--- src/rtl/seq_recognizer.sv ---
// Serial pattern recognizer: KMP-style Moore FSM that pulses `out` one cycle after
// the last bit of PATTERN is consumed. The state index equals the matched-prefix length.
// Optional match counter is built only when SEQ_RECOGNIZER_CNT_EN is defined;
// otherwise match_cnt is tied to zero.
module seq_recognizer #(
  parameter int unsigned        PAT_LEN = 5,
  parameter logic [PAT_LEN-1:0] PATTERN = 5'b10101,
  parameter bit                 OVERLAP = 1'b1,
  parameter int unsigned        CNT_W   = 8
) (
  input  logic             clk,
  input  logic             reset,
  input  logic             in_valid,
  input  logic             in,
  input  logic             clear,
  output logic             out,
  output logic [4:0]       progress,
  output logic [CNT_W-1:0] match_cnt
);

  // Only S0..S(PAT_LEN-1) are reachable; the full range keeps table indexing exact.
  typedef enum logic [3:0] {
    S0, S1, S2, S3, S4, S5, S6, S7, S8, S9, S10, S11, S12, S13, S14, S15
  } state_e;

  // Serial bit j of the pattern (j = 0 is the first bit expected).
  function automatic bit pat_bit(int unsigned j);
    logic [PAT_LEN-1:0] sh;
    sh = PATTERN >> (PAT_LEN - 1 - j);
    return sh[0];
  endfunction

  // Bit p of (matched prefix of length s) followed by b.
  function automatic bit str_bit(int unsigned s, bit b, int unsigned p);
    return (p < s) ? pat_bit(p) : b;
  endfunction

  // Longest pattern prefix that is a suffix of (prefix_s . b).
  function automatic int unsigned kmp_len(int unsigned s, bit b);
    int unsigned best;
    bit          ok;
    best = 0;
    for (int unsigned k = 1; k <= 16; k++) begin
      if (k <= s + 1) begin
        ok = 1'b1;
        for (int unsigned j = 0; j < 16; j++) begin
          if (j < k) begin
            if (str_bit(s, b, s + 1 - k + j) != pat_bit(j)) ok = 1'b0;
          end
        end
        if (ok) best = k;
      end
    end
    return best;
  endfunction

  // Longest proper prefix of the pattern that is also its suffix.
  function automatic int unsigned border_len();
    int unsigned best;
    bit          ok;
    best = 0;
    for (int unsigned k = 1; k < 16; k++) begin
      if (k < PAT_LEN) begin
        ok = 1'b1;
        for (int unsigned j = 0; j < 16; j++) begin
          if (j < k) begin
            if (pat_bit(j) != pat_bit(PAT_LEN - k + j)) ok = 1'b0;
          end
        end
        if (ok) best = k;
      end
    end
    return best;
  endfunction

  localparam int unsigned Border = border_len();
  localparam state_e      SWrap  = OVERLAP ? state_e'(4'(Border)) : S0;

  state_e nxt_tbl [16][2];
  logic   hit_tbl [16][2];

  // Transition and match tables, fully resolved at elaboration.
  for (genvar gs = 0; gs < 16; gs++) begin : g_state
    for (genvar gb = 0; gb < 2; gb++) begin : g_bit
      localparam int unsigned Len = (gs < PAT_LEN) ? kmp_len(gs, (gb != 0)) : 0;
      localparam bit          Hit = (gs < PAT_LEN) && (Len == PAT_LEN);
      assign hit_tbl[gs][gb] = Hit;
      assign nxt_tbl[gs][gb] = Hit ? SWrap : state_e'(4'(Len));
    end
  end

  state_e state_q, state_d;
  logic   out_q, out_d;

  // Next state and match pulse; clear overrides any consumed bit.
  always_comb begin
    state_d = state_q;
    out_d   = 1'b0;
    if (clear) begin
      state_d = S0;
    end else if (in_valid) begin
      state_d = nxt_tbl[state_q][in];
      out_d   = hit_tbl[state_q][in];
    end
  end

  // State and output registers.
  always_ff @(posedge clk or negedge reset) begin
    if (!reset) begin
      state_q <= S0;
      out_q   <= 1'b0;
    end else begin
      state_q <= state_d;
      out_q   <= out_d;
    end
  end

  assign out      = out_q;
  assign progress = {1'b0, state_q};

`ifdef SEQ_RECOGNIZER_CNT_EN
  logic [CNT_W-1:0] cnt_q, cnt_d;

  // Saturating match counter, flushed by clear.
  always_comb begin
    cnt_d = cnt_q;
    if (clear) begin
      cnt_d = '0;
    end else if (out_d && (cnt_q != '1)) begin
      cnt_d = cnt_q + CNT_W'(1);
    end
  end

  // Counter register.
  always_ff @(posedge clk or negedge reset) begin
    if (!reset) begin
      cnt_q <= '0;
    end else begin
      cnt_q <= cnt_d;
    end
  end

  assign match_cnt = cnt_q;
`else
  assign match_cnt = '0;
`endif

endmodule

--- config.mk ---
export PLATFORM = asap7
export DESIGN_NAME = seq_recognizer
export DESIGN_NICKNAME = d
export VERILOG_FILES = /design/src/rtl/seq_recognizer.sv
export SDC_FILE = /design/constraint.sdc
export NUM_CORES = 1
export LEC_CHECK = 0
export ABC_AREA = 1
export BUFFER_PORTS_ARGS = -buffer_cell BUFx4_ASAP7_75t_R
export CAP_MARGIN = 20
export CORE_AREA = 1 1 5.1 5.3
export CORNER = BC
export DETAILED_ROUTE_END_ITERATION = 8
export DIE_AREA = 0 0 6.1 6.3
export GPL_ROUTABILITY_DRIVEN = 0
export PLACE_DENSITY = 0.52
export SKIP_CTS_REPAIR_TIMING = 1
export SLEW_MARGIN = 10
export SYNTH_ARGS = -nofsm -noshare
export SYNTH_HDL_FRONTEND = slang
export SYNTH_SLANG_ARGS = --single-unit
--- constraint.sdc ---
# times in ps, capacitances in fF
create_clock -name clk -period 326 [get_ports clk]
set_input_delay 65.2 -clock clk [delete_from_list [all_inputs] [get_ports clk]]
set_output_delay 65.2 -clock clk [all_outputs]
set_load 2 [all_outputs]
After elaboration in Yosys (flattened, before gate mapping)
Memories as Yosys holds them, arrays and structs flattened.
Cells that the tools add are included.
- register bits: 5
- ROM bits: 160
- input port bits: 5
- output and inout port bits: 14
- logic and storage cells: 23
- memories: 2
- memory list (name ; words ; width ; rd ports ; clocked after memory_dff ; wr ports ; RTL line ; RTL):
    (no name shown) ; 16 ; 8 ; 1 ; 0 ; 0 ; 102 ; state_d = nxt_tbl[state_q][in];
    (no name shown) ; 16 ; 2 ; 1 ; 0 ; 0 ; 103 ; out_d = hit_tbl[state_q][in];
- $lt $le $gt $ge: 2
- mux-type cells: 14
- bitwise operators: 2
- reduce and logical (&&, ||, !) cells: 1
- operator list (operator ; count):
    4-bit two-way mux ; 5
    8-bit two-way mux ; 2
    5-bit greater-or-equal comparator, second input constant ; 1
    1-bit two-way mux ; 5
    4-bit NOT with 5-bit output ; 1
    2-bit two-way mux ; 2
    2-bit greater-or-equal comparator, second input constant ; 1
    1-bit NOT with 2-bit output ; 1
    2-bit nonzero test ; 1

Depth between registers and ports, before layout
Gate-level depths: netlist of run 1.
- depth after elaboration: 9
- mapped depth: 5
- mapped depth without buffers: 5

Least setup slack after synthesis of run 1
Ideal clock, no wire load.
- kind: register to output
- start: register state_q[2]
- end: output progress[2]
- data arrival time: 68.6 ps
- required time: 260.8 ps
- path slack: 192.2 ps
- stages on the path, launching flop included: 2
- path buffers: 0
- path through: DFFASRHQNx1 INVx5
- RTL lines (item ; RTL line ; RTL):
    from (decl) ; 92 ; state_e state_q, state_d;
    from (signal assigned) ; 113 ; state_q <= state_d;
    to (decl) ; 17 ; output logic [4:0] progress,
No word-level cell between the ends.

Worst setup path after layout of run 1
- start: register state_q[0]
- end: output progress[0]
No word-level cell between the ends.

==> results of run 1 <==
[routing by layer]
metal	track usage [%]	up-vias	share of wire [%]
M5	1.306	0	8.2
M7	0	-	0
M6	0	0	0
M1	-	119	-
M3	3.906	26	38
M4	3.440	9	21
M2	4.644	166	32
[worst reg2reg max path, delay by kind of cell (launching register included)]
family                 cells  stage delay (ps)
AOI/OAI and AO/OA          2               18
buffers and inverters      1               13
DFF                        1               56
and+or+nand+nor            2               19
[path summary, 6_finish.rpt]
kind	end	slack, ps	cells after the start	start
setup / recovery	progress[0]	145	2	state_q[0]
hold / removal	state_q[0]	36	1	reset
setup reg to reg	state_q[1]	205	5	state_q[0]
hold reg to reg	state_q[1]	62	2	state_q[1]
max in group asynchronous	state_q[1]	278	1	reset
min in group clk	out	59	2	in
[registers in the layout, indices dropped and copies added, names as in the netlist]
register	cells
out	1
state_q	3
[cell usage after synthesis, drive strengths merged]
cell        n  area, µm²
DFFASRHQN   4      1.516
OAI21       1     0.1166
AOI21       2     0.2333
AND4        1     0.1166
AO21        2     0.1750
TIEHI       1    0.04374
AO22        1     0.1458
NAND2       3     0.3208
NAND3       1     0.1604
INV         6     0.4082
NOR2        4     0.3499
AND3        1    0.08748
BUF        10     0.7290
TIELO       1    0.04374
[power breakdown]
group | internal, µW | switching, µW
sequential | 16.1 | 5.13
combinational | 12.2 | 13.9
clock | 12.1 | 7.27
total | 40.3 | 26.3
[through the flow]
step / cells / hold WS [ps] / area (µm²) / power (µW) / util, %
4_1_cts: 81 / 36.43 / 6.153 / 66.75 / 37.51
5_1_grt: 81 / 35.42 / 6.153 / 69.28 / 37.51
3_3_place_gp: 78 / 63.24 / 5.934 / 47.82 / 36.18
3_5_place_dp: 78 / 61.38 / 5.934 / 47.38 / 36.18
2_1_floorplan: 50 / 48.30 / 4.972 / 41.42 / -
6_report: 81 / 36.43 / 6.153 / 66.59 / 37.51
[area by class of cell]
type | count | area share (%)
repair buffers | 8 | 13.27
tie cells | 14 | 9.953
clock buffers | 3 | 3.555
well taps | 30 | 14.22
inverters | 6 | 6.635
multi-input cells | 16 | 27.73
flip-flops and latches | 4 | 24.64
[logic make-up after synthesis]
family,share of synthesized area [%]
other cells,1.967
compound gates,15.08
flops,34.10
buf+inv,25.57
simple gates,23.28
==> run summary, run 1 <==
The worst setup timing slack at the placement stage is between 150 and 200 ps. The horizontal extent of the die is 6.100 µm. The number of global-route vias before repair came out at 312.

The worst setup path is launched from a register. Setup repair after global routing left no endpoint under its margin. In this design, the stage delay of the slowest critical-path cell is between 50 and 60 ps. The core area came out at 16.40 µm². The peak ir drop on the vdd network came out at 0.002112 V. The wire length on M2 came out at 23 µm.

TritonCTS built the clock tree. The worst setup path is of the register to output port kind. The number of unique standard cell types used by synthesis is 19. The average footprint of a synthesized cell is 0.1170 µm². The post-synthesis cell area is ~4.4 µm². The clock root buffer master is BUFx2. The count of port buffers added during placement is 8. The total length of routed M4 wires is approximately 15 µm. The count of synthesis-stage warnings from yosys came out at 1.

The capturing element type of the critical path is an output port. The path class of the tightest hold or removal check is primary input to async pin. In this run the vertical extent of the chip is between 6 and 7 µm. For this run, the detailed router's first-pass iteration total came to 1.

The H-tree depth came out at 1. The worst slew slack as a fraction of its limit is 84.11%. The setup TNS is 0 ps.

The area of combinational cells with multiple inputs came out at 1.706 µm². For this block, the initial DRC count from the detailed router was 0. The final worst setup slack is 145.2 ps. The maximum net fanout on the critical path is 4.

The critical path buffer and inverter count came out at 2. The sequential share of the synthesized area came out at 34.10%. The flow ran to the end, and the final reports show no timing, DRC or antenna violations.

The number of max-cap violations is 0. The DRC violation count after routing is 0. The data arrival at the endpoint of the critical path came out at 116 ps. The final worst-path cycle share is between 50% and 60%. The detailed placer's ending HPWL is 64.70 µm.

Walking the worst path, the cells encountered are INVx4 -> BUFx4. Across the whole layout, storage elements account for 1.516 µm². The top-level I/O count is 19. The leakage power summed over all cells came out at ~0.0027 µW. The maximum clock insertion buffer count came out at 2. Among all stages on the critical path, the largest delay is contributed by DFFASRHQNx1. In the routed layout, each cell is associated on average with a via count of 3.951. The data required time at the worst endpoint is ~260 ps. The clock slew seen by the registers of the worst setup and hold paths came out at around 7.6 ps.

The max-slew violation count came out at 0. The die covers 38.43 µm². The final layout contains routed wiring with a total length of around 73 µm. The routed length per placed instance came out at between 0.9 and 1 µm. Broken down by cell family, the worst path's largest delay share belongs to flip-flops.

The slew at the pin with the worst max-slew slack came out at 50.84 ps. The number of buffers inserted during clock tree synthesis is 3. The post-route antenna net violation count is 0.

The antenna diode count came out at 0. The clock period minus worst slack is 180.8 ps. The fraction of layout cells with a size suffix above 1 came out at 35.29%.

In the layout the commonest cells are 10 x TIELOx1, 8 x BUFx4, 4 x NOR2x1, 4 x DFFASRHQNx1, 4 x TIEHIx1. Leaving out fill and tap cells, the most frequent cell in the layout is TIELOx1. Synthesis produced a netlist whose cell count is 38.

Counting flops and latches in the post-synthesis netlist gives 4. Counting the fill cells in the layout gives 94. The clock insertion delay at the later pin of the skew report came out at 25 ps. The power density over cell area came out at about 11,000 nW/µm².

CTS saw 4 sinks. The final setup violation count is 0. The signed area change from the synthesized netlist to the final layout is 38.36%. The count of final hold-check violations is 0. The largest net degree at the start of global routing came out at 5.

The amount of wire on M3 after detailed routing came out at roughly 28 µm. The largest clock skew in the final design is between 1 and 1.5 ps. The global-route wire length before repair came out at approximately 120 µm. The total overflow left after global routing is 0. The initial core utilization came out at 27.11%. The via count came out at 320. The number of nets in the layout came out at between 50 and 60. The highest achievable clock rate is 5530 MHz.

The global router's overall resource usage came out at 2.601%. The number of rows in the core area is 15.
Note: power is estimated with default switching activity, not from simulation.
==> run 2, diff against run 1 <==
PLACE_DENSITY = 0.53   (was 0.52)
clock period = 160 ps   (was 326 ps; I/O delays follow)
==> run 2 against run 1 <==
Compared with the run above:
- non-clock buffer count unchanged
- global-route usage increased by 0.25 points
- sequential power increased by 100%
- hold slack got worse by 33 ps
- cell count unchanged
- register-to-register slack got worse by 170 ps
- critical path depth unchanged
- clock power increased by 100%
==> run summary, run 2 (synthesis gave the netlist of run 1 again) <==
The largest clock skew in the final design is 0.8758 ps (-0.4084 ps). The data arrival at the endpoint of the critical path is 116 ps (about the same). The fraction of layout cells with a size suffix above 1 was 35.29% (unchanged). The flip-flop count of the largest register, all copies and words added is 3 (unchanged). The initial core utilization was 27.11% (unchanged). The root buffer cell chosen for the clock tree is BUFx2. The power density over cell area came to 22,090 nW/µm² (+100%). The critical path is of the register to output port type. The worst setup path is captured at an output port. The clock insertion delay at the later pin of the skew report is 25 ps (about the same). The combinational power share is 39.3% (+0.2 points). The amount of wire on M3 after detailed routing came to 30 µm (+7.1%).

The number of nets in the layout is 58 (unchanged). The post-route antenna net violation count is 0 (unchanged). The number of rows in the core area came out at 15 (unchanged). The final hold slack is 3.828 ps (-32.60 ps). The wire length on M2 came out at 21 µm (-8.7%). The maximum net fanout on the critical path was 4 (unchanged). The H-tree depth came to 1 (unchanged). The internal power consumption is 82.18 µW (+100%). The largest net degree at the start of global routing is 5 (unchanged). The path class of the tightest hold or removal check is primary input to async pin. The clock slew seen by the registers of the worst setup and hold paths is 7 ps (about the same).

The core area came to 16.40 µm² (unchanged). The detailed placer's ending HPWL came out at 64.80 µm (+0.15%). The total length of routed M4 wires came to 14 µm (-6.7%).

The post-detailed-routing wire length was 74 µm (+1.4%). The peak ir drop on the vdd network is 0.004812 V (+130%). The final worst-path cycle share came out at 92.40%. The maximum clock insertion buffer count is 2 (unchanged).

The leakage power summed over all cells came out at 0.002666 µW (unchanged). The TritonCTS clock tree is built. Routed signal wires occupy layers up through M5. The die outline area is 38.43 µm² (unchanged). The clock period minus worst slack is 147.8 ps. The highest achievable clock rate came out at 6764 MHz.

The count of port buffers added during placement came to 8 (unchanged). The setup TNS is 0 ps (unchanged). Leaving out fill and tap cells, the most frequent cells in the layout are 10 x TIELOx1, 8 x BUFx4, 4 x NOR2x1, 4 x DFFASRHQNx1, 4 x TIEHIx1. The worst setup path is launched from a register.

The count of final hold-check violations came out at 0 (unchanged). The slew at the pin with the worst max-slew slack came out at 51.27 ps (+0.4325 ps). The relative contribution of the clock network to total power came out at 28.8% (-0.3 points). The horizontal extent of the die is 6.100 µm (unchanged). The number of buffers inserted during clock tree synthesis is 3 (unchanged). The routed length per placed instance was 0.9136 µm (+1.4%). The number of DRC markers in iteration 0 came out at 8 (+8). The number of sinks handled by clock tree synthesis is 4 (unchanged). The die outline height is 6.300 µm (unchanged). The share of total power consumed by net switching is 39.54% (+0.10 points). The signed area change from the synthesized netlist to the final layout came out at 38.36% (unchanged). The via count came out at 307 (-4.1%). The net switching power of the design is 53.74 µW (+100%). The final setup violation count was 0 (unchanged). The share of power burned in registers is 31.9% (about the same). The antenna diode count is 0 (unchanged). The global router's overall resource usage came out at 2.852% (+0.25 points). The DRC violation count after routing is 0 (unchanged). The number of max-cap violations came out at 0 (unchanged).

The run finished with clean final reports. The number of detailed-routing iterations run before antenna repair is 2 (+1). The max-slew violation count is 0 (unchanged).

The leading cell type in the layout, fill and taps excluded is TIELOx1. The data required time at the worst endpoint was 128 ps (-133 ps). The total global routing overflow came to 0 (unchanged).

The worst slew slack as a fraction of its limit came out at 83.98% (-0.14 points). The register with the most flip-flops is state_q. The global-route wire length before repair came out at 127 µm (+6.7%). The top-level I/O count is 19 (unchanged). The average vias per placed instance came out at 3.790 (-4.1%). The number of global-route vias before repair came to 318 (+1.9%).

Setup repair after global routing left no endpoint under its margin.
run 2: cell counts in the layout (fill, tap and decap cells not counted):
Identical to the previous run, type by type.
run 2: path summary, 6_finish.rpt:
kind                            cells past startpoint  startpoint  slack [ps]           to
min in group clk                                    2          in          26          out
worst max register to register                      5  state_q[0]          39   state_q[1]
worst max-delay path                                2  state_q[2]          12  progress[2]
max in group asynchronous                           1       reset         145   state_q[1]
worst min register to register                      2  state_q[2]          63          out
worst min-delay path                                1       reset           4   state_q[0]
run 2: power by group through the flow:
stage	registers, µW	clock network (µW)	logic, µW
finish	43.3	39.2	53.4
global route	44.1	41.5	56.5
CTS	43.3	39.6	53.5
detailed placement	43.6	0	53.4
global placement	43.9	0	53.2
floorplan	42.6	0	41.8
run 2: area by class of cell:
| type | instances | area [µm²] |
|---|---|---|
| tie cells | 14 | 0.6124 |
| repair buffers | 8 | 0.8165 |
| multi-input cells | 16 | 1.706 |
| well taps | 30 | 0.8748 |
| clock buffers | 3 | 0.2187 |
| inverters | 6 | 0.4082 |
| fillers | 84 | 10.25 |
| flip-flops and latches | 4 | 1.516 |
run 2: routing by layer:
metal | global-route usage [%] | up-vias
M7 | 0 | -
M6 | 0 | 0
M5 | 1.632 | 0
M4 | 3.784 | 13
M3 | 4.068 | 31
M2 | 5.165 | 144
M1 | - | 119
run 2: worst max-delay path, cell delays in order, from the launching register on:
cell and delay, ps:
DFFASRHQNx1 59, INVx5 11, BUFx4 20
run 2: per-stage QoR:
stage,instance area [µm²],worst slack [ps],utilization (%),power [µW],cells
2_1_floorplan,4.972,44.38,-,84.38,50
3_3_place_gp,5.934,39.30,36.18,97.10,78
3_5_place_dp,5.934,39.58,36.18,97.01,78
4_1_cts,6.153,12.16,37.51,136.4,81
6_report,6.153,12.16,37.51,135.9,81
5_1_grt,6.153,8.343,37.51,142.0,81
==> run 3, diff against run 2 <==
clock period = 120 ps   (was 160 ps; I/O delays follow)
==> run 3 against run 2 <==
Compared with the run above:
- the run now ends with setup timing unresolved
- via count is 9.4% higher
- utilization rose by 5.7 points
- sequential power increased by 22%
- sequential share of layout area shrank 3.2 points
- highest routed layer unchanged
==> run summary, run 3 (synthesis gave the netlist of run 1 again) <==
The largest net degree at the start of global routing came out at 5 (unchanged). The worst register-to-register path ends at state_q[1]. The number of detailed-routing iterations run before antenna repair came out at 2 (unchanged). The count of port buffers added during placement is 8 (unchanged). The post-route antenna net violation count is 0 (unchanged).

The fraction of layout cells with a size suffix above 1 came out at 45.00% (+9.7 points). The TritonCTS clock tree is built. The clock slew seen by the registers of the worst setup and hold paths is 7 ps (about the same). The maximum net fanout on the critical path was 3 (-1). The critical path class is register to register. The total global routing overflow was 0 (unchanged).

The number of global-route vias before repair came out at 323 (+1.6%). The antenna diode count came to 0 (unchanged). The setup slack on the worst flop-to-flop path is -7 ps (-45 ps). The global router's overall resource usage came out at 2.619% (-0.23 points).

The H-tree depth came out at 1 (unchanged). The final worst setup slack came out at -6.902 ps (-19.06 ps). The largest clock skew in the final design came to 0.7796 ps (-0.09621 ps).

The amount of wire on M3 after detailed routing is 36 µm (+20%). The data required time at the worst endpoint is 131 ps (+3 ps). The average vias per placed instance was 3.733 (-1.5%). The die outline height is 6.300 µm (unchanged). The launch point of the worst reg-to-reg path is state_q[0]. The via count was 336 (+9.4%). In the layout the commonest cells are 10 x TIELOx1, 7 x BUFx3, 5 x BUFx4. The max-slew violation count came out at 0 (unchanged). The internal power consumption came out at 132.6 µW (+61%). The worst slew slack as a fraction of its limit came out at 88.20% (+4.2 points). The number of rows in the core area came out at 15 (unchanged). The number of DRC markers in iteration 0 came to 3 (-5).

The cell with the largest stage delay on the worst path is DFFASRHQNx1. The slew at the pin with the worst max-slew slack is 37.75 ps (-13.52 ps). The critical path buffer and inverter count is 2 (unchanged). The top-level I/O count is 19 (unchanged).

Ranked by flip-flop count, first place goes to state_q. Setup repair after global routing could not meet its margin everywhere. In this run the clock root is driven by a BUFx2. The global-route wire length before repair is 118 µm (-7.1%). The maximum single-stage delay on the critical path came out at 52 ps (-7 ps). The DRC violation count after routing came out at 0 (unchanged). The number of nets in the layout was 67 (+16%).

The share of power burned in registers came out at 25.2% (-6.7 points). The clock insertion delay at the later pin of the skew report was 25 ps (about the same). The die outline area came out at 38.43 µm² (unchanged). The combinational power share came out at 49.8% (+11 points). The final critical path takes up 105.8% of the cycle.

The data arrival at the endpoint of the critical path came to 138 ps (+22 ps). The number of buffers inserted during clock tree synthesis is 3 (unchanged). The number of max-cap violations came out at 0 (unchanged). The leakage power summed over all cells came out at 0.003997 µW (+50%). The flip-flop count of the largest register, all copies and words added was 3 (unchanged).

The worst hold path belongs to the class primary input to async pin. The final setup violation count is 6 (+6). The library cell used most frequently in the layout, excluding fill and tap cells, is TIELOx1.

The area of placed instances is 6.080 µm² (+2.5%). The number of sinks handled by clock tree synthesis came out at 4 (unchanged). The signed area change from the synthesized netlist to the final layout is 59.34%. The signal on the critical path passes through INVx4 -> BUFx3 -> NAND2x2 -> NOR2x1 -> AOI21x1 -> OAI21x1.

The post-route standard cell area excluding fillers was 7.086 µm² (+15%). The total length of routed M4 wires is 14 µm (unchanged). The relative contribution of the clock network to total power is 25.0% (-3.8 points). The smallest clock period supported by the final layout is computed as 126.9 ps. The horizontal extent of the die is 6.100 µm (unchanged). The net switching power of the design came out at 77.81 µW (+45%). The highest achievable clock rate came out at ~7900 MHz. The initial core utilization came out at 27.11% (unchanged).

The capturing element type of the critical path is a register. The maximum clock insertion buffer count came out at 2 (unchanged). The core area was 16.40 µm² (unchanged). The power density over cell area came out at 29,700 nW/µm² (+34%).

The run finished, with violations left. The detailed placer's ending HPWL is 66.70 µm (+2.9%). The share of total power consumed by net switching came out at 36.98% (-2.6 points). The final reports fail on setup timing. The end-of-flow core utilization came to 43.20% (+5.7 points).

The peak ir drop on the vdd network came to 0.004865 V (+1.1%). The post-detailed-routing wire length came to 81 µm (+9.5%). The cell family contributing the most delay on the critical path is flip-flops.

The count of final hold-check violations is 0 (unchanged). The worst-case reg-to-reg path depth is 6 (+1). The wire length on M2 came out at 23 µm (+9.5%).

The worst setup path is launched from a register. The routed length per placed instance came to 0.9000 µm (-1.5%).
==> run 3: cell count changes in the layout (fill, tap and decap cells not counted) <==
cell,before,now
BUFx3,0,7
BUFx4,8,5
BUFx6f,0,3
BUFx2,3,4
BUFx4f,0,1
==> run 3: power by group through the flow <==
stage | clock (µW) | combinational [µW] | sequential [µW]
after floorplan | 0 | 55.7 | 56.8
after global placement | 0 | 71.8 | 57.7
after detailed placement | 0 | 71.8 | 57.8
after CTS | 53.1 | 72.1 | 57.4
after global routing | 54.8 | 110 | 53.5
final | 52.6 | 105 | 53.0
==> run 3: worst max path at each step <==
stage / endpoint / cells past startpoint / slack, ps / startpoint
3_3_place_gp: state_q[1] / 5 / 1 / state_q[0]
4_1_cts: progress[0] / 2 / -19 / state_q[0]
5_1_grt: state_q[1] / 6 / -9 / state_q[0]
6_report: state_q[1] / 6 / -7 / state_q[0]
2_1_floorplan: state_q[1] / 5 / 4 / state_q[0]
3_5_place_dp: state_q[1] / 5 / 1 / state_q[0]
==> run 3: final cells by class <==
type                       count  area (µm²)
sequential                     4       1.516
clock buffer                   3      0.2187
multi-input combinational     16       1.706
inverter                       6      0.4082
tap                           30      0.8748
tie                           14      0.6124
fill                          94       9.317
timing repair buffer          17       1.750
==> run 3: metal layers <==
layer	part of all wire [%]	up-vias	track usage (%)
M3	44	29	4.394
M7	0	-	0
M4	17	11	3.784
M1	-	137	-
M2	28	159	4.124
M6	0	0	0
M5	7.4	0	0.9793
==> run 3: metrics by stage <==
stage | TNS, ps | total power [µW] | hold slack [ps] | setup WS (ps) | instances
after CTS | -50.36 | 182.7 | -4.297 | -19.01 | 82
after global placement | 0 | 129.6 | 22.62 | 1.142 | 79
after detailed placement | 0 | 129.6 | 22.88 | 1.426 | 79
after global routing | -44.05 | 217.9 | 7.179 | -8.713 | 90
final | -32.01 | 210.4 | 6.904 | -6.902 | 90
after floorplan | 0 | 112.5 | 7.097 | 4.378 | 50
